--- config.mk ---
export PLATFORM = ihp-sg13g2
export DESIGN_NAME = coin_sequencer
export DESIGN_NICKNAME = d
export VERILOG_FILES = /design/src/rtl/vm_pkg.sv /design/src/rtl/coin_debounce.sv /design/src/rtl/coin_sequencer.sv
export SDC_FILE = /design/constraint.sdc
export NUM_CORES = 1
export LEC_CHECK = 0
export ABC_CLOCK_PERIOD_IN_PS = 1700
export BUFFER_PORTS_ARGS = -buffer_cell sg13g2_buf_2
export CAP_MARGIN = 20
export CORE_MARGIN = 20
export CORE_UTILIZATION = 60
export CTS_BUF_LIST = sg13g2_buf_8
export DETAILED_ROUTE_END_ITERATION = 7
export PLACE_DENSITY = 0.79
export SLEW_MARGIN = 20
export SYNTH_ARGS = -nofsm -noshare
export SYNTH_HDL_FRONTEND = slang
export SYNTH_HIERARCHICAL = 1
export SYNTH_SLANG_ARGS = --single-unit
--- constraint.sdc ---
create_clock -name clk -period 1.7 [get_ports clk]
set_input_delay 0.255 -clock clk [delete_from_list [all_inputs] [get_ports clk]]
set_output_delay 0.255 -clock clk [all_outputs]
set_load 0.02 [all_outputs]
--- src/rtl/vm_pkg.sv ---
// vm_pkg
// Shared definitions for the water-bottle vending machine.
// The 2-bit coin codes are common to the coin sequencer and the
// vending-machine FSM. The sequencer state type is defined here as well.
package vm_pkg;

    localparam logic [1:0] COIN_NONE = 2'b00;
    localparam logic [1:0] COIN_5    = 2'b01;
    localparam logic [1:0] COIN_10   = 2'b10;

    typedef enum logic [1:0] {
        IDLE    = 2'b00,
        COLLECT = 2'b01,
        BURST   = 2'b10
    } seq_state_t;

endpackage

--- src/rtl/coin_debounce.sv ---
// coin_debounce
// Conditions one raw coin-sensor line: a 2-flop synchroniser, then a
// debounce counter that moves the debounced level only after
// DEBOUNCE_CYCLES consecutive samples disagree with it. It then emits a
// one-cycle pulse on every debounced 0->1 transition.
// Ports:
//   clk   - system clock, rising edge
//   rst   - synchronous, active-low reset
//   raw   - asynchronous, bouncy sensor input
//   pulse - one-cycle coin event on the debounced rising edge
module coin_debounce #(
    parameter int DEBOUNCE_CYCLES = 4
) (
    input  logic clk,
    input  logic rst,
    input  logic raw,
    output logic pulse
);

    localparam int CW = $clog2(DEBOUNCE_CYCLES + 1);
    localparam logic [CW-1:0] CNT_LAST = CW'(DEBOUNCE_CYCLES - 1);

    logic          sync1;
    logic          sync2;
    logic          level;
    logic          level_d;
    logic [CW-1:0] cnt;

    // The synchroniser, the debounce counter and the delayed level used
    // for edge detection.
    // The counter holds the number of consecutive samples that disagree
    // with the current level. A sample that agrees with the level, which
    // happens on every bounce back, clears the counter. The sample that
    // would bring the count to DEBOUNCE_CYCLES commits the new level.
    always_ff @(posedge clk) begin
        if (!rst) begin
            sync1   <= 1'b0;
            sync2   <= 1'b0;
            level   <= 1'b0;
            level_d <= 1'b0;
            cnt     <= '0;
        end else begin
            sync1   <= raw;
            sync2   <= sync1;
            level_d <= level;
            if (sync2 == level) begin
                cnt <= '0;
            end else if (cnt == CNT_LAST) begin
                level <= sync2;
                cnt   <= '0;
            end else begin
                cnt <= cnt + 1'b1;
            end
        end
    end

    assign pulse = level & ~level_d;

endmodule

--- src/rtl/coin_sequencer.sv ---
// coin_sequencer
// Front end of the vending machine. It debounces the Rs. 5 and Rs. 10
// sensors and queues the accepted coins in a small FIFO. When the
// transaction closes on an idle timeout or a full queue, it replays the
// queued coins to the vending-machine FSM on consecutive cycles. One
// no-coin cycle follows the replay.
// Ports:
//   clk         - system clock, rising edge
//   rst         - synchronous, active-low reset
//   coin_5_raw  - raw Rs. 5 sensor
//   coin_10_raw - raw Rs. 10 sensor
//   vm_in       - registered coin code to the FSM (00 none, 01 Rs5, 10 Rs10)
//   busy        - high while collecting or replaying
//   coin_reject - one-cycle pulse to the return-chute solenoid
//   fifo_count  - current queue occupancy
module coin_sequencer
    import vm_pkg::*;
#(
    parameter int DEBOUNCE_CYCLES = 4,
    parameter int TIMEOUT_CYCLES  = 16,
    parameter int FIFO_DEPTH      = 4
) (
    input  logic                          clk,
    input  logic                          rst,
    input  logic                          coin_5_raw,
    input  logic                          coin_10_raw,
    output logic [1:0]                    vm_in,
    output logic                          busy,
    output logic                          coin_reject,
    output logic [$clog2(FIFO_DEPTH):0]   fifo_count
);

    localparam int PW = $clog2(FIFO_DEPTH) + 1;
    localparam int AW = PW - 1;
    localparam int TW = $clog2(TIMEOUT_CYCLES + 1);
    localparam logic [TW-1:0] T_LAST = TW'(TIMEOUT_CYCLES - 1);

    logic          ev5;
    logic          ev10;
    logic          ev_one;
    logic          ev_both;
    logic [1:0]    ev_code;

    logic [1:0]    mem [FIFO_DEPTH];
    logic [PW-1:0] wptr;
    logic [PW-1:0] rptr;
    logic          full;
    logic          empty;
    logic [1:0]    head;

    seq_state_t    state;
    seq_state_t    state_n;
    logic [TW-1:0] tcnt;
    logic [TW-1:0] tcnt_n;
    logic [1:0]    vm_in_n;
    logic          reject_n;
    logic          push;
    logic          pop;

    coin_debounce #(.DEBOUNCE_CYCLES(DEBOUNCE_CYCLES)) u_deb5 (
        .clk   (clk),
        .rst   (rst),
        .raw   (coin_5_raw),
        .pulse (ev5)
    );

    coin_debounce #(.DEBOUNCE_CYCLES(DEBOUNCE_CYCLES)) u_deb10 (
        .clk   (clk),
        .rst   (rst),
        .raw   (coin_10_raw),
        .pulse (ev10)
    );

    assign ev_one  = ev5 ^ ev10;
    assign ev_both = ev5 & ev10;
    assign ev_code = ev5 ? COIN_5 : COIN_10;

    assign full       = (wptr[PW-1] != rptr[PW-1]) && (wptr[AW-1:0] == rptr[AW-1:0]);
    assign empty      = (wptr == rptr);
    assign head       = mem[rptr[AW-1:0]];
    assign fifo_count = wptr - rptr;
    assign busy       = (state != IDLE);

    // Next-state logic and sequencing.
    // vm_in is registered. The edge that enters BURST therefore already
    // loads the FIFO head and pops, so the first coin is visible in the
    // first BURST cycle. Any event is rejected when the queue is full or
    // during BURST, so a push and a pop never coincide.
    // A simultaneous event pair is rejected and counts as an idle cycle
    // for the timeout.
    always_comb begin
        state_n  = state;
        tcnt_n   = tcnt;
        vm_in_n  = COIN_NONE;
        reject_n = 1'b0;
        push     = 1'b0;
        pop      = 1'b0;
        case (state)
            IDLE: begin
                if (ev_both) begin
                    reject_n = 1'b1;
                end else if (ev_one) begin
                    push    = 1'b1;
                    tcnt_n  = '0;
                    state_n = COLLECT;
                end
            end
            COLLECT: begin
                if (full) begin
                    reject_n = ev5 | ev10;
                    vm_in_n  = head;
                    pop      = 1'b1;
                    state_n  = BURST;
                end else if (ev_one) begin
                    push   = 1'b1;
                    tcnt_n = '0;
                end else begin
                    reject_n = ev_both;
                    if (tcnt == T_LAST) begin
                        vm_in_n = head;
                        pop     = 1'b1;
                        state_n = BURST;
                    end else begin
                        tcnt_n = tcnt + 1'b1;
                    end
                end
            end
            BURST: begin
                reject_n = ev5 | ev10;
                if (!empty) begin
                    vm_in_n = head;
                    pop     = 1'b1;
                end else begin
                    state_n = IDLE;
                end
            end
            default: begin
                state_n = IDLE;
            end
        endcase
    end

    // State, timeout counter, queue pointers and registered outputs.
    // A reset flushes the queue by clearing both pointers.
    always_ff @(posedge clk) begin
        if (!rst) begin
            state       <= IDLE;
            tcnt        <= '0;
            wptr        <= '0;
            rptr        <= '0;
            vm_in       <= COIN_NONE;
            coin_reject <= 1'b0;
        end else begin
            state       <= state_n;
            tcnt        <= tcnt_n;
            vm_in       <= vm_in_n;
            coin_reject <= reject_n;
            if (push) begin
                wptr <= wptr + 1'b1;
            end
            if (pop) begin
                rptr <= rptr + 1'b1;
            end
        end
    end

    // Queue storage. Stale entries are harmless because the pointers
    // define what is valid, so the storage has no reset.
    always_ff @(posedge clk) begin
        if (rst && push) begin
            mem[wptr[AW-1:0]] <= ev_code;
        end
    end

    // The sequencing never requests a push and a pop in the same cycle.
    always_ff @(posedge clk) begin
        if (rst) begin
            a_no_push_pop: assert (!(push && pop));
        end
    end

endmodule
--- ihp-sg13g2_excerpts/config.mk ---
# Some lines of ihp-sg13g2/config.mk
# A value set with ?= is a default, which the design's own settings replace.
export DONT_USE_CELLS += \
sg13g2_lgcp_1 \
sg13g2_sighold \
sg13g2_slgcp_1 \
sg13g2_dfrbp_2
export IO_PLACER_V ?= Metal2
export IO_PLACER_H ?= Metal3
export MIN_ROUTING_LAYER    ?= Metal2
export MAX_ROUTING_LAYER    ?= Metal5
--- ihp-sg13g2_excerpts/tech.lef ---
# Some lines of ihp-sg13g2/lef/sg13g2_tech.lef
LAYER Metal1
  TYPE ROUTING ;
  DIRECTION HORIZONTAL ;
  PITCH 0.42 ;
  WIDTH 0.16 ;
END Metal1
LAYER Metal2
  TYPE ROUTING ;
  DIRECTION VERTICAL ;
  PITCH 0.48 ;
  WIDTH 0.20 ;
END Metal2
LAYER Metal3
  TYPE ROUTING ;
  DIRECTION HORIZONTAL ;
  PITCH 0.42 ;
  WIDTH 0.20 ;
END Metal3
LAYER Metal4
  TYPE ROUTING ;
  DIRECTION VERTICAL ;
  PITCH 0.48 ;
  WIDTH 0.20 ;
END Metal4
LAYER Metal5
  TYPE ROUTING ;
  DIRECTION HORIZONTAL ;
  PITCH 0.42 ;
  WIDTH 0.20 ;
END Metal5
# Some lines of ihp-sg13g2/lef/sg13g2_stdcell.lef
SITE CoreSite
  CLASS CORE ;
  SIZE 0.48 BY 3.78 ;
END CoreSite
--- ihp-sg13g2_excerpts/setRC.tcl ---
# Some lines of ihp-sg13g2/setRC.tcl
# Resistance in kohm and capacitance in pF, per um of wire. Final timing uses extracted values instead.
set_layer_rc -layer Metal2 -resistance 2.53519E-03 -capacitance 1.69121E-04
set_layer_rc -layer Metal3 -resistance 1.54329E-03 -capacitance 1.82832E-04
set_layer_rc -layer Metal4 -resistance 6.31424E-04 -capacitance 1.66454E-04
set_layer_rc -layer Metal5 -resistance 6.84051E-04 -capacitance 8.57431E-05
set_wire_rc -signal -resistance 2.07259E-03 -capacitance 1.73072E-04
set_wire_rc -clock -resistance 2.48603E-03 -capacitance 1.44812E-04
--- ihp-sg13g2_excerpts/cells.lib ---
/* Excerpt of the cell library that the flow read, with its values unchanged. It holds, for a
   selection of cell families, the type with the most instances after synthesis of run 1. It also
   covers part of the worst setup path after synthesis of run 1. Some of that path's arcs have their
   delay table, in full. Where several tables fit an arc's edges, the slowest sets its delay; tables
   that set no delay on this path are left out. Everything else is left out. */
/* ihp-sg13g2/lib/sg13g2_stdcell_typ_1p20V_25C.lib */
library (sg13g2_stdcell_typ_1p20V_25C) {
  delay_model : table_lookup;
  capacitive_load_unit (1,pf);
  leakage_power_unit : "1pW";
  time_unit : "1ns";
  voltage_unit : "1V";
  nom_temperature : 25;
  nom_voltage : 1.2;
  operating_conditions (sg13g2_stdcell_typ_1p20V_25C) {
    process : 1;
    temperature : 25;
    voltage : 1.2;
  }
  lu_table_template (TIMING_DELAY_7x7ds1) {
    variable_1 : input_net_transition;
    variable_2 : total_output_net_capacitance;
  }
  cell (sg13g2_a21oi_1) {
    area : 9.072;
    cell_leakage_power : 114.477;
    pin (Y) {
      direction : "output";
      function : "!((A1*A2)+B1)";
    }
    pin (A1) {
      direction : "input";
      capacitance : 0.00301392;
    }
    pin (A2) {
      direction : "input";
      capacitance : 0.00304949;
    }
    pin (B1) {
      direction : "input";
      capacitance : 0.00287829;
    }
  }
  cell (sg13g2_and2_1) {
    area : 9.072;
    cell_leakage_power : 137.61;
    pin (X) {
      direction : "output";
      function : "(A*B)";
    }
    pin (A) {
      direction : "input";
      capacitance : 0.00254256;
    }
    pin (B) {
      direction : "input";
      capacitance : 0.00253612;
    }
  }
  cell (sg13g2_dfrbpq_1) {
    area : 48.9888;
    cell_leakage_power : 510.516;
    pin (Q) {
      direction : "output";
      function : "IQ";
      timing () {
        related_pin : "CLK";
        timing_sense : non_unate;
        timing_type : rising_edge;
        cell_rise (TIMING_DELAY_7x7ds1) {
          index_1 ("0.0186, 0.0966, 0.174, 0.3294, 0.6408, 1.263, 2.5074");
          index_2 ("0.001, 0.0234, 0.039, 0.0648, 0.108, 0.18, 0.3");
          values ( \
            "0.156312, 0.221556, 0.264872, 0.336742, 0.456284, 0.655461, 0.98727", \
            "0.193883, 0.259702, 0.303134, 0.374646, 0.494267, 0.693571, 1.02603", \
            "0.219552, 0.28525, 0.328671, 0.400172, 0.519756, 0.718981, 1.05283", \
            "0.258003, 0.323679, 0.367198, 0.438686, 0.558207, 0.75734, 1.0894", \
            "0.313349, 0.378983, 0.422406, 0.494019, 0.613563, 0.812697, 1.14462", \
            "0.389671, 0.455303, 0.498808, 0.570266, 0.689911, 0.889149, 1.22102", \
            "0.492522, 0.55849, 0.601935, 0.673454, 0.793027, 0.992345, 1.32417" \
          );
        }
      }
    }
    pin (CLK) {
      direction : "input";
      capacitance : 0.00276968;
    }
    pin (D) {
      direction : "input";
      capacitance : 0.00141962;
    }
    pin (RESET_B) {
      direction : "input";
      capacitance : 0.00508666;
    }
    ff (IQ,IQN) {
      clear : "RESET_B'";
      clocked_on : "CLK";
      next_state : "D";
    }
  }
  cell (sg13g2_inv_1) {
    area : 5.4432;
    cell_leakage_power : 63.0032;
    pin (Y) {
      direction : "output";
      function : "!(A)";
    }
    pin (A) {
      direction : "input";
      capacitance : 0.00286745;
    }
  }
  cell (sg13g2_nand2_1) {
    area : 7.2576;
    pin (Y) {
      direction : "output";
      function : "!(A*B)";
      timing () {
        related_pin : "B";
        timing_sense : negative_unate;
        timing_type : combinational;
        cell_fall (TIMING_DELAY_7x7ds1) {
          index_1 ("0.0186, 0.0966, 0.174, 0.3294, 0.6408, 1.263, 2.5074");
          index_2 ("0.001, 0.0234, 0.039, 0.0648, 0.108, 0.18, 0.3");
          values ( \
            "0.0350609, 0.128175, 0.191859, 0.297118, 0.473446, 0.766725, 1.25585", \
            "0.0596944, 0.16506, 0.229528, 0.335047, 0.5114, 0.805367, 1.2942", \
            "0.0739712, 0.196359, 0.264002, 0.370969, 0.547623, 0.84148, 1.33094", \
            "0.0923331, 0.247586, 0.323694, 0.43819, 0.618674, 0.913244, 1.40263", \
            "0.116725, 0.327295, 0.421046, 0.55329, 0.750662, 1.05624, 1.54838", \
            "0.151386, 0.445147, 0.56843, 0.735453, 0.970356, 1.31214, 1.83084", \
            "0.202186, 0.606791, 0.781096, 1.00635, 1.30755, 1.72415, 2.31785" \
          );
        }
      }
    }
    pin (A) {
      direction : "input";
      capacitance : 0.00288593;
    }
    pin (B) {
      direction : "input";
      capacitance : 0.00297812;
    }
  }
  cell (sg13g2_xnor2_1) {
    area : 14.5152;
    cell_leakage_power : 194.767;
    pin (Y) {
      direction : "output";
      function : "!(A^B)";
    }
    pin (A) {
      direction : "input";
      capacitance : 0.00562179;
    }
    pin (B) {
      direction : "input";
      capacitance : 0.00508831;
    }
  }
  cell (sg13g2_xor2_1) {
    area : 14.5152;
    pin (X) {
      direction : "output";
      function : "(A^B)";
      timing () {
        related_pin : "A";
        timing_sense : positive_unate;
        timing_type : combinational;
        when : "!B";
        cell_rise (TIMING_DELAY_7x7ds1) {
          index_1 ("0.0186, 0.0966, 0.174, 0.3294, 0.6408, 1.263, 2.5074");
          index_2 ("0.001, 0.0234, 0.039, 0.0648, 0.108, 0.18, 0.3");
          values ( \
            "0.0718354, 0.20564, 0.296091, 0.445045, 0.694123, 1.10901, 1.8009", \
            "0.108702, 0.241829, 0.332504, 0.481608, 0.731002, 1.14627, 1.83807", \
            "0.133612, 0.266107, 0.356604, 0.505868, 0.755481, 1.17018, 1.86198", \
            "0.170334, 0.302101, 0.392365, 0.541445, 0.790967, 1.2063, 1.8977", \
            "0.222817, 0.356297, 0.446345, 0.594935, 0.844276, 1.25952, 1.95092", \
            "0.293503, 0.432867, 0.521934, 0.669898, 0.91868, 1.33356, 2.0253", \
            "0.387629, 0.541088, 0.629822, 0.776436, 1.02483, 1.43892, 2.13028" \
          );
        }
      }
    }
    pin (A) {
      direction : "input";
      capacitance : 0.00574527;
    }
    pin (B) {
      direction : "input";
      capacitance : 0.00513561;
    }
  }
}
* The excerpt's cells in the synthesized netlist of run 1 *
cells by type
  cell type         number  area of all instances (sq um)
  dfrbpq_1          40      1,959.6
  xnor2_1           12      174.2
  and2_1            12      108.9
  inv_1             12      65.3
  a21oi_1           10      90.7
  nand2_1           8       58.1
  xor2_1            3       43.5
  other types (25)  82      988.8
  total             179     3,489.1

* Worst setup path after synthesis of run 1, arc by arc *
Ideal clock, no wire load.

start of the path
  kind = register to register
  clock arrival at the launching flip-flop = 0.0000 ns

arcs
  cell type  pins      edge in and out  input transition (ns)  fanout  output load (pF)  arc delay (ns)  arrival at the output (ns)
  dfrbpq_1   CLK to Q  rise to rise     0.0000                 3       0.0105            0.1750          0.1750
  nor2b_1    B_N to Y  rise to rise     0.0536                 1       0.0173            0.1828          0.3577
  buf_16     A to X    rise to rise     0.1590                 9       0.0320            0.1197          0.4774
  xor2_1     A to X    rise to rise     0.0287                 5       0.0175            0.1753          0.6527
  nand2_1    B to Y    rise to fall     0.1714                 2       0.0050            0.0954          0.7481
  nor4_1     D to Y    fall to rise     0.0586                 3       0.0073            0.1603          0.9084
  nor2b_1    B_N to Y  rise to rise     0.1874                 2       0.0102            0.1837          1.0920
  mux2_2     S to X    rise to fall     0.1029                 1       0.0014            0.1958          1.2878

at the end point
  data arrival time = 1.2878 ns
  data required time = 1.5771 ns
  path slack = 0.2892 ns

==> results of run 1 <==
## flip-flops by register name, summed over array words and instances, names as in the netlist, named ones only
register         cells
u_deb10/sync1        1
u_deb5/cnt           3
vm_in                2
u_deb5/sync1         1
rptr                 3
tcnt                 5
u_deb10/sync2        1
mem                  8
u_deb5/level         1
state                2
coin_reject          1
wptr                 3
u_deb5/level_d       1
u_deb10/level        1
u_deb5/sync2         1
u_deb10/cnt          3
u_deb10/level_d      1
## synth_stat cells
cell / count / area, um2
a21oi_1: 10 / 90.7
a221oi_1: 3 / 43.5
a22oi_1: 1 / 10.8
and2_1: 12 / 109
buf_1: 2 / 14.5
buf_16: 1 / 45.4
buf_8: 1 / 23.6
dfrbpq_1: 40 / 1960
inv_1: 12 / 65.3
mux2_1: 5 / 90.7
mux2_2: 3 / 59.9
mux4_1: 2 / 76.2
nand2_1: 8 / 58.1
nand2b_1: 7 / 63.5
nand3_1: 2 / 18.1
nand3b_1: 4 / 50.8
nand4_1: 2 / 21.8
nor2_1: 8 / 58.1
nor2_2: 1 / 10.9
nor2b_1: 9 / 81.6
nor3_1: 5 / 45.4
nor4_1: 7 / 76.2
nor4_2: 1 / 21.8
o21ai_1: 8 / 72.6
or2_1: 2 / 18.1
or2_2: 2 / 21.8
or3_1: 1 / 12.7
or3_2: 1 / 14.5
or4_1: 1 / 14.5
tiehi: 3 / 21.8
xnor2_1: 12 / 174
xor2_1: 3 / 43.5
## layer usage
metal	GRT usage	up-vias	part of all wire
Metal3	0.0740	25	0.40
Metal5	0	-	0
Metal4	0	0	0.023
Metal1	-	723	-
Metal2	0.147	566	0.57
## kinds of logic after synthesis
group / count (synthesis) / share of synthesized area
multiplexers: 10 / 0.0650
XOR/XNOR: 15 / 0.0624
flip-flops: 40 / 0.562
other: 3 / 0.00624
buffers and inverters: 16 / 0.0426
AND/OR/NAND/NOR: 73 / 0.200
AO/OA/AOI/OAI: 22 / 0.0624
## where the power goes
part	internal, mW	total [mW]	switching (mW)
sequential	1.28	1.28	0.00178
clock	0.387	0.604	0.216
combinational	0.00607	0.0252	0.0191
total	1.67	1.91	0.237
## path summary, 6_finish.rpt
| path | from | end | slack (ns) | depth (start not counted) |
|---|---|---|---|---|
| setup reg to reg | u_deb10/level$_SDFFE_PN0P_ | rptr[1]$_SDFFE_PN0P_ | 0.18 | 6 |
| setup / recovery | u_deb10/level$_SDFFE_PN0P_ | rptr[1]$_SDFFE_PN0P_ | 0.18 | 6 |
| hold reg to reg | u_deb5/sync1$_SDFF_PN0_ | u_deb5/sync2$_SDFF_PN0_ | 0.26 | 1 |
| hold / removal | coin_10_raw | u_deb10/sync1$_SDFF_PN0_ | 0.24 | 2 |
## layout make-up
type	instances	area [um2]
Sequential cell	40	1960
Fill cell	226	1430
Timing Repair Buffer	16	134
Inverter	12	65.3
Clock buffer	9	212
Multi-Input combinational cell	120	1360
Tie cell	40	290
## stage by stage
| step | cell area [um2] | hold slack, ns | setup WS [ns] |
|---|---|---|---|
| after floorplan | 3760 | 0.247 | 0.289 |
| after global placement | 3810 | 0.252 | 0.298 |
| after detailed placement | 3810 | 0.252 | 0.192 |
| after CTS | 4020 | 0.233 | 0.186 |
| after global routing | 4020 | 0.233 | 0.0175 |
| final | 4020 | 0.244 | 0.182 |
==> reports/qor.txt, run 1 <==
Max Fanout on Critical Path: 6
num ports: 11
placed cells: 228
CP endpoint kind: flip-flop
TritonCTS clock tree: done
worst slew pin tran: 0.372 ns
detailed-routed wire length on Metal4: 106 um
RSZ-0062 raised after global routing: no
Metal3 WL: 1900 um
Total Wirelength: 4710 um
Synth Warn #: 5
pwr/cell area: 475 nW/um2
Placer Congestion: 0.506
H-tree depth: 3
Hold Buf Count CTS: 0
initial antenna violation count: 0
area grow syn2layout: 15.2%
fin crit share: 0.893
leakage power: 112 nW
post-CTS setup buffer count: 0
Synth cell types: 32
# rows: 19
Die H: 116 um
worst rel slew slack: 0.851
delay-heaviest family, CP: simple AND/OR/NAND/NOR gates
Startpoint Class: flip-flop
max-slew violation count: 0
Die Wd: 116 um
max-fanout violation count: 0
worst-path cell chain: nor2b_1, xor2_1, nor2_2, a221oi_1, or3_2, a21oi_1
sequential fraction of the synthesis area: 0.562
post-cts resize count: 0
1st-iter DRT viols: 67
vias: 1314
outcome: finished clean
number of global-route vias before repair: 1343
Detailed Place HPWL: 3770 um
worst min-delay path class: in -> reg
Required @ worst endpoint: 1.74 ns
Post-Synthesis Cells: 179
Final setup violation count: 0
CP max-delay cell: a221oi_1
share of cells above drive strength 1: 0.114
Remaining DRCs: 0
first-pass GRT wire length: 7960 um
DR WL/cell: 19.9 um
core footprint: 5450 um2
Setup TNS: 0 ns
GRT Total Usage: 0.0529
fin cells: 237
TAP cells: 0
Initial DRT Pass Iterations: 5
Post-Synthesis Cell Area: 3490 um2
Seq cells post-synth: 40
Avg Inst Size Synth: 19.5 um2
clock latency on the worst-skew pair: 0.17 ns
Final #Nets: 243
I/O Buffers: 10
fmax: 659 MHz
Routed Antenna Nets: 0
Die Footprint: 13500 um2
post-layout util: 0.738
cts bufs inserted: 9
clk buf depth: 2
clock period minus worst slack: 1.52 ns
Clock transition at path regs: 0.03 ns
Root Driver: buf_8
max-cap violations: 0
Ant. Diodes: 0
clock sink count: 40
Critical path buffers and inverters: 0
total gr overflow: 0
Max VDD drop: 4740 uV
Setup CP Type: reg -> reg
initial core utilization: 0.641
Hold Vio Cnt, Final: 0
Overall Power: 1.91 mW
CP Data Arrival Time: 1.56 ns
commonest cells after routing, fill and taps aside: dfrbpq_1 (40), tiehi (40), xnor2_1 (12), inv_1 (12), and2_1 (12)
DRT Metal2 WL: 2700 um
DR vias/cell: 5.54
largest net degree at the start of global routing: 9
Largest stage delay, worst path: 0.36 ns
clock skew: 0.00149 ns
No activity file was read; power rests on OpenSTA's default activity.
==> inputs of run 2 (changes only) <==
ABC_CLOCK_PERIOD_IN_PS = 1500   (was 1700)
CAP_MARGIN = 10   (was 20)
clock period = 1.5 ns   (was 1.7 ns; I/O delays follow)
==> reports/qor.txt, run 2 (synthesized netlist as in run 1, its figures left out) <==
outcome: finished clean
max-slew violation count: 0 (unchanged)
Startpoint Class: flip-flop
H-tree depth: 3 (unchanged)
Overall Power: 2.18 mW (+14%)
num ports: 11 (unchanged)
placed cells: 231 (+1.3%)
Required @ worst endpoint: 1.54 ns (-0.20 ns)
share of cells above drive strength 1: 0.112 (-0.00235)
clock period minus worst slack: 1.37 ns (-0.143 ns)
Final setup violation count: 0 (unchanged)
Setup TNS: 0 ns (unchanged)
GRT Total Usage: 0.0564 (+0.00353)
fin crit share: 0.916 (+0.0237)
largest net degree at the start of global routing: 9 (unchanged)
max-fanout violation count: 0 (unchanged)
max-cap violations: 0 (unchanged)
clock latency on the worst-skew pair: 0.17 ns (about the same)
TAP cells: 0 (unchanged)
fin cells: 242 (+2.1%)
CP Data Arrival Time: 1.42 ns (-0.14 ns)
Max Fanout on Critical Path: 8 (+2)
Die Wd: 116 um (unchanged)
Routed Antenna Nets: 0 (unchanged)
fmax: 727 MHz (+10%)
number of flip-flops in the largest register: 8 (unchanged)
Total Wirelength: 5160 um (+9.5%)
vias: 1368 (+4.1%)
first-pass GRT wire length: 8310 um (+4.4%)
initial antenna violation count: 0 (unchanged)
Clock transition at path regs: 0.03 ns (about the same)
post-layout util: 0.745 (+0.00666)
Die Footprint: 13500 um2 (unchanged)
number of global-route vias before repair: 1360 (+1.3%)
DR vias/cell: 5.65 (+2.0%)
Setup CP Type: reg -> reg
Root Driver: buf_8
Max VDD drop: 5460 uV (+15%)
initial core utilization: 0.641 (unchanged)
1st-iter DRT viols: 92 (+37%)
# rows: 19 (unchanged)
Die H: 116 um (unchanged)
Detailed Place HPWL: 4040 um (+7.2%)
core footprint: 5450 um2 (unchanged)
worst rel slew slack: 0.879 (+0.0271)
Final #Nets: 248 (+2.1%)
I/O Buffers: 10 (unchanged)
commonest cells after routing, fill and taps aside: dfrbpq_1 (40), tiehi (40), xnor2_1 (12), inv_1 (12), and2_1 (12)
worst slew pin tran: 0.304 ns (-0.0680 ns)
Initial DRT Pass Iterations: 4 (-1)
Ant. Diodes: 0 (unchanged)
cts bufs inserted: 9 (unchanged)
clk buf depth: 2 (unchanged)
Placer Congestion: 0.500 (-1.2%)
clock sink count: 40 (unchanged)
Hold Vio Cnt, Final: 0 (unchanged)
Worst R2R Setup Slack: 0.13 ns (-0.06 ns)
clock skew: 0.00334 ns (+0.00184 ns)
pwr/cell area: 537 nW/um2 (+13%)
RSZ-0062 raised after global routing: no
worst min-delay path class: in -> reg
post-cts resize count: 0 (unchanged)
DR WL/cell: 21.3 um (+7.2%)
Remaining DRCs: 0 (unchanged)
area grow syn2layout: 16.3%
total gr overflow: 0 (unchanged)
worst hold slack: 0.213 ns (-0.0303 ns)
TritonCTS clock tree: done
CP endpoint kind: flip-flop
leakage power: 108 nW (-3.4%)
Hold Buf Count CTS: 0 (unchanged)
-- run 2: cell types whose count changed in the layout (fill, tap and decap cells not counted) --
cell	delta
buf_1	+5
-- run 2: cell type report --
| cell class | instances | area (um2) |
|---|---|---|
| clock buffers | 9 | 212 |
| multi-input cells | 120 | 1360 |
| tie cells | 40 | 290 |
| flip-flops and latches | 40 | 1960 |
| repair buffers | 21 | 171 |
| inverters | 12 | 65.3 |
| fillers | 234 | 1390 |
-- run 2: path summary, 6_finish.rpt --
| kind | startpoint | cells after the start | to |
|---|---|---|---|
| worst max-delay path | u_deb5/level$_SDFFE_PN0P_ | 6 | tcnt[1]$_SDFFE_PN0P_ |
| worst min-delay path | coin_5_raw | 2 | u_deb5/sync1$_SDFF_PN0_ |
| worst max register to register | u_deb5/level$_SDFFE_PN0P_ | 6 | tcnt[1]$_SDFFE_PN0P_ |
| worst min register to register | u_deb5/sync1$_SDFF_PN0_ | 1 | u_deb5/sync2$_SDFF_PN0_ |
-- run 2: critical path, cell delays in order (launching register included) --
cell and delay [ns]:
dfrbpq_1 0.20, nor2b_1 0.16, buf_1 0.19, xnor2_1 0.19, a221oi_1 0.31, nand2b_1 0.14, a21oi_1 0.06
-- run 2: metal layers --
metal	routed length, um	up-vias	track usage
Metal1	-	733	-
Metal2	2960	606	0.152
Metal3	2060	29	0.0818
Metal4	143	0	0.00140
Metal5	0	-	0
-- run 2: repair_timing --
action	CTS	global route
setup endpoints to repair	0	2
setup buffers	0	2
endpoints found under the hold margin	0	0
-- run 2: power by group --
part / switching (mW) / internal, mW
clock: 0.255 / 0.439
sequential: 0.00216 / 1.45
combinational: 0.0225 / 0.00687
total: 0.279 / 1.90
-- run 2: metrics by stage --
step                setup slack (ns)  instance area [um2]
global route                0.000348                 4060
detailed placement             0.131                 3830
finish                         0.125                 4060
global placement               0.190                 3830
CTS                            0.118                 4040
floorplan                     0.0893                 3760
==> inputs of run 3 (changes only) <==
PLACE_DENSITY = 0.9   (was 0.79)
==> reports/qor.txt, run 3 (synthesized netlist as in run 1, its figures left out) <==
Placer Congestion: 0.487 (-2.7%)
Die Footprint: 13500 um2 (unchanged)
Ant. Diodes: 0 (unchanged)
Remaining DRCs: 0 (unchanged)
number of flip-flops in the largest register: 8 (unchanged)
TAP cells: 0 (unchanged)
CP max-delay cell: a221oi_1
Clock transition at path regs: 0.03 ns (about the same)
first-pass GRT wire length: 7940 um (-4.4%)
Max VDD drop: 4950 uV (-9.4%)
clock skew: 0.00256 ns (-0.000780 ns)
largest net degree at the start of global routing: 9 (unchanged)
Setup CP Type: reg -> reg
# rows: 19 (unchanged)
Die H: 116 um (unchanged)
Critical path buffers and inverters: 1 (unchanged)
outcome: finished clean
max-slew violation count: 0 (unchanged)
highest metal used: Metal4
I/O Buffers: 10 (unchanged)
Max Fanout on Critical Path: 8 (unchanged)
CP endpoint kind: flip-flop
DR WL/cell: 19.5 um (-8.5%)
fmax: 741 MHz (+1.9%)
post-CTS setup buffer count: 0 (unchanged)
share of cells above drive strength 1: 0.112 (unchanged)
hold endpoint: u_deb5/sync1$_SDFF_PN0_
Initial DRT Pass Iterations: 4 (unchanged)
DR vias/cell: 5.48 (-3.0%)
Final setup violation count: 0 (unchanged)
clock sink count: 40 (unchanged)
Hold Vio Cnt, Final: 0 (unchanged)
Total Wirelength: 4720 um (-8.5%)
delay-heaviest family, CP: compound AO/OA/AOI/OAI gates
Hold Buf Count CTS: 0 (unchanged)
1st-iter DRT viols: 88 (-4.3%)
cts bufs inserted: 9 (unchanged)
DRT Metal2 WL: 2690 um (-8.9%)
area grow syn2layout: 16.3% (unchanged)
total gr overflow: 0 (unchanged)
GRT Total Usage: 0.0533 (-0.00308)
worst min-delay path class: in -> reg
TritonCTS clock tree: done
Die Wd: 116 um (unchanged)
initial core utilization: 0.641 (unchanged)
post-cts resize count: 0 (unchanged)
num ports: 11 (unchanged)
initial antenna violation count: 0 (unchanged)
max-cap violations: 0 (unchanged)
Required @ worst endpoint: 1.54 ns (about the same)
hold depth: 2 (unchanged)
pwr/cell area: 537 nW/um2 (about the same)
fin crit share: 0.899 (-0.0170)
detailed-routed wire length on Metal4: 69 um (-52%)
worst rel slew slack: 0.880 (+0.000994)
post-layout util: 0.745 (unchanged)
number of global-route vias before repair: 1362 (+0.15%)
Startpoint Class: flip-flop
core footprint: 5450 um2 (unchanged)
clock latency on the worst-skew pair: 0.17 ns (about the same)
CP Data Arrival Time: 1.39 ns (-0.03 ns)
Worst R2R Setup Slack: 0.15 ns (+0.03 ns)
Hold Crit Start: coin_5_raw
Filler cells: 248 (+6.0%)
Largest stage delay, worst path: 0.31 ns (about the same)
clock period minus worst slack: 1.35 ns (-0.0255 ns)
commonest cells after routing, fill and taps aside: dfrbpq_1 (40), tiehi (40), xnor2_1 (12), inv_1 (12), and2_1 (12)
worst-path cell chain: nor2b_1, buf_1, xnor2_1, a221oi_1, nand2b_1, a21oi_1
FF-to-FF path depth: 6 (unchanged)
Root Driver: buf_8
Routed Antenna Nets: 0 (unchanged)
clk buf depth: 2 (unchanged)
leakage power: 106 nW (-1.8%)
vias: 1327 (-3.0%)
Metal3 WL: 1960 um (-4.9%)
worst r2r dst: tcnt[0]$_SDFFE_PN0P_
Final #Nets: 248 (unchanged)
Detailed Place HPWL: 3660 um (-9.5%)
worst slew pin tran: 0.302 ns (-0.00249 ns)
max-fanout violation count: 0 (unchanged)
H-tree depth: 3 (unchanged)
Setup TNS: 0 ns (unchanged)
RSZ-0062 raised after global routing: no
RR Startpoint: u_deb5/level$_SDFFE_PN0P_
Overall Power: 2.18 mW (about the same)
==> run 3: report_power, final <==
group	internal, mW	switching [mW]	total, mW
combinational	0.00688	0.0220	0.0289
sequential	1.45	0.00209	1.45
clock	0.439	0.256	0.696
total	1.90	0.280	2.18
==> run 3: area by class of cell <==
class / instances / area, um2 / share of cell area
flip-flops and latches: 40 / 1960 / 0.483
multi-input cells: 120 / 1360 / 0.335
tie cells: 40 / 290 / 0.0716
clock buffers: 9 / 212 / 0.0523
repair buffers: 21 / 171 / 0.0420
inverters: 12 / 65.3 / 0.0161
==> run 3: worst max path at each step <==
stage	from	endpoint	slack, ns	cells after the start
2_1_floorplan	u_deb5/level$_SDFFE_PN0P_	mem[0][0]$_DFFE_PP_	0.09	7
6_report	u_deb5/level$_SDFFE_PN0P_	tcnt[0]$_SDFFE_PN0P_	0.15	6
3_5_place_dp	u_deb5/level$_SDFFE_PN0P_	tcnt[0]$_SDFFE_PN0P_	0.15	6
5_1_grt	wptr[0]$_SDFFE_PN0P_	mem[0][1]$_DFFE_PP_	0.02	5
4_1_cts	u_deb5/level$_SDFFE_PN0P_	tcnt[0]$_SDFFE_PN0P_	0.12	6
3_3_place_gp	u_deb10/level$_SDFFE_PN0P_	flip-flop	0.21	8
==> run 3: routing by layer <==
metal / track usage / vias to the layer above
Metal5: 0 / -
Metal2: 0.142 / 585
Metal4: 0 / 0
Metal3: 0.0794 / 12
Metal1: - / 730
==> run 3: stage by stage <==
step	cells	hold slack [ns]	setup WS (ns)	cell area, um2
global route	242	0.200	0.0159	4060
CTS	242	0.203	0.123	4060
floorplan	216	0.247	0.0893	3760
global placement	233	0.252	0.208	3840
detailed placement	233	0.256	0.150	3840
finish	242	0.211	0.151	4060
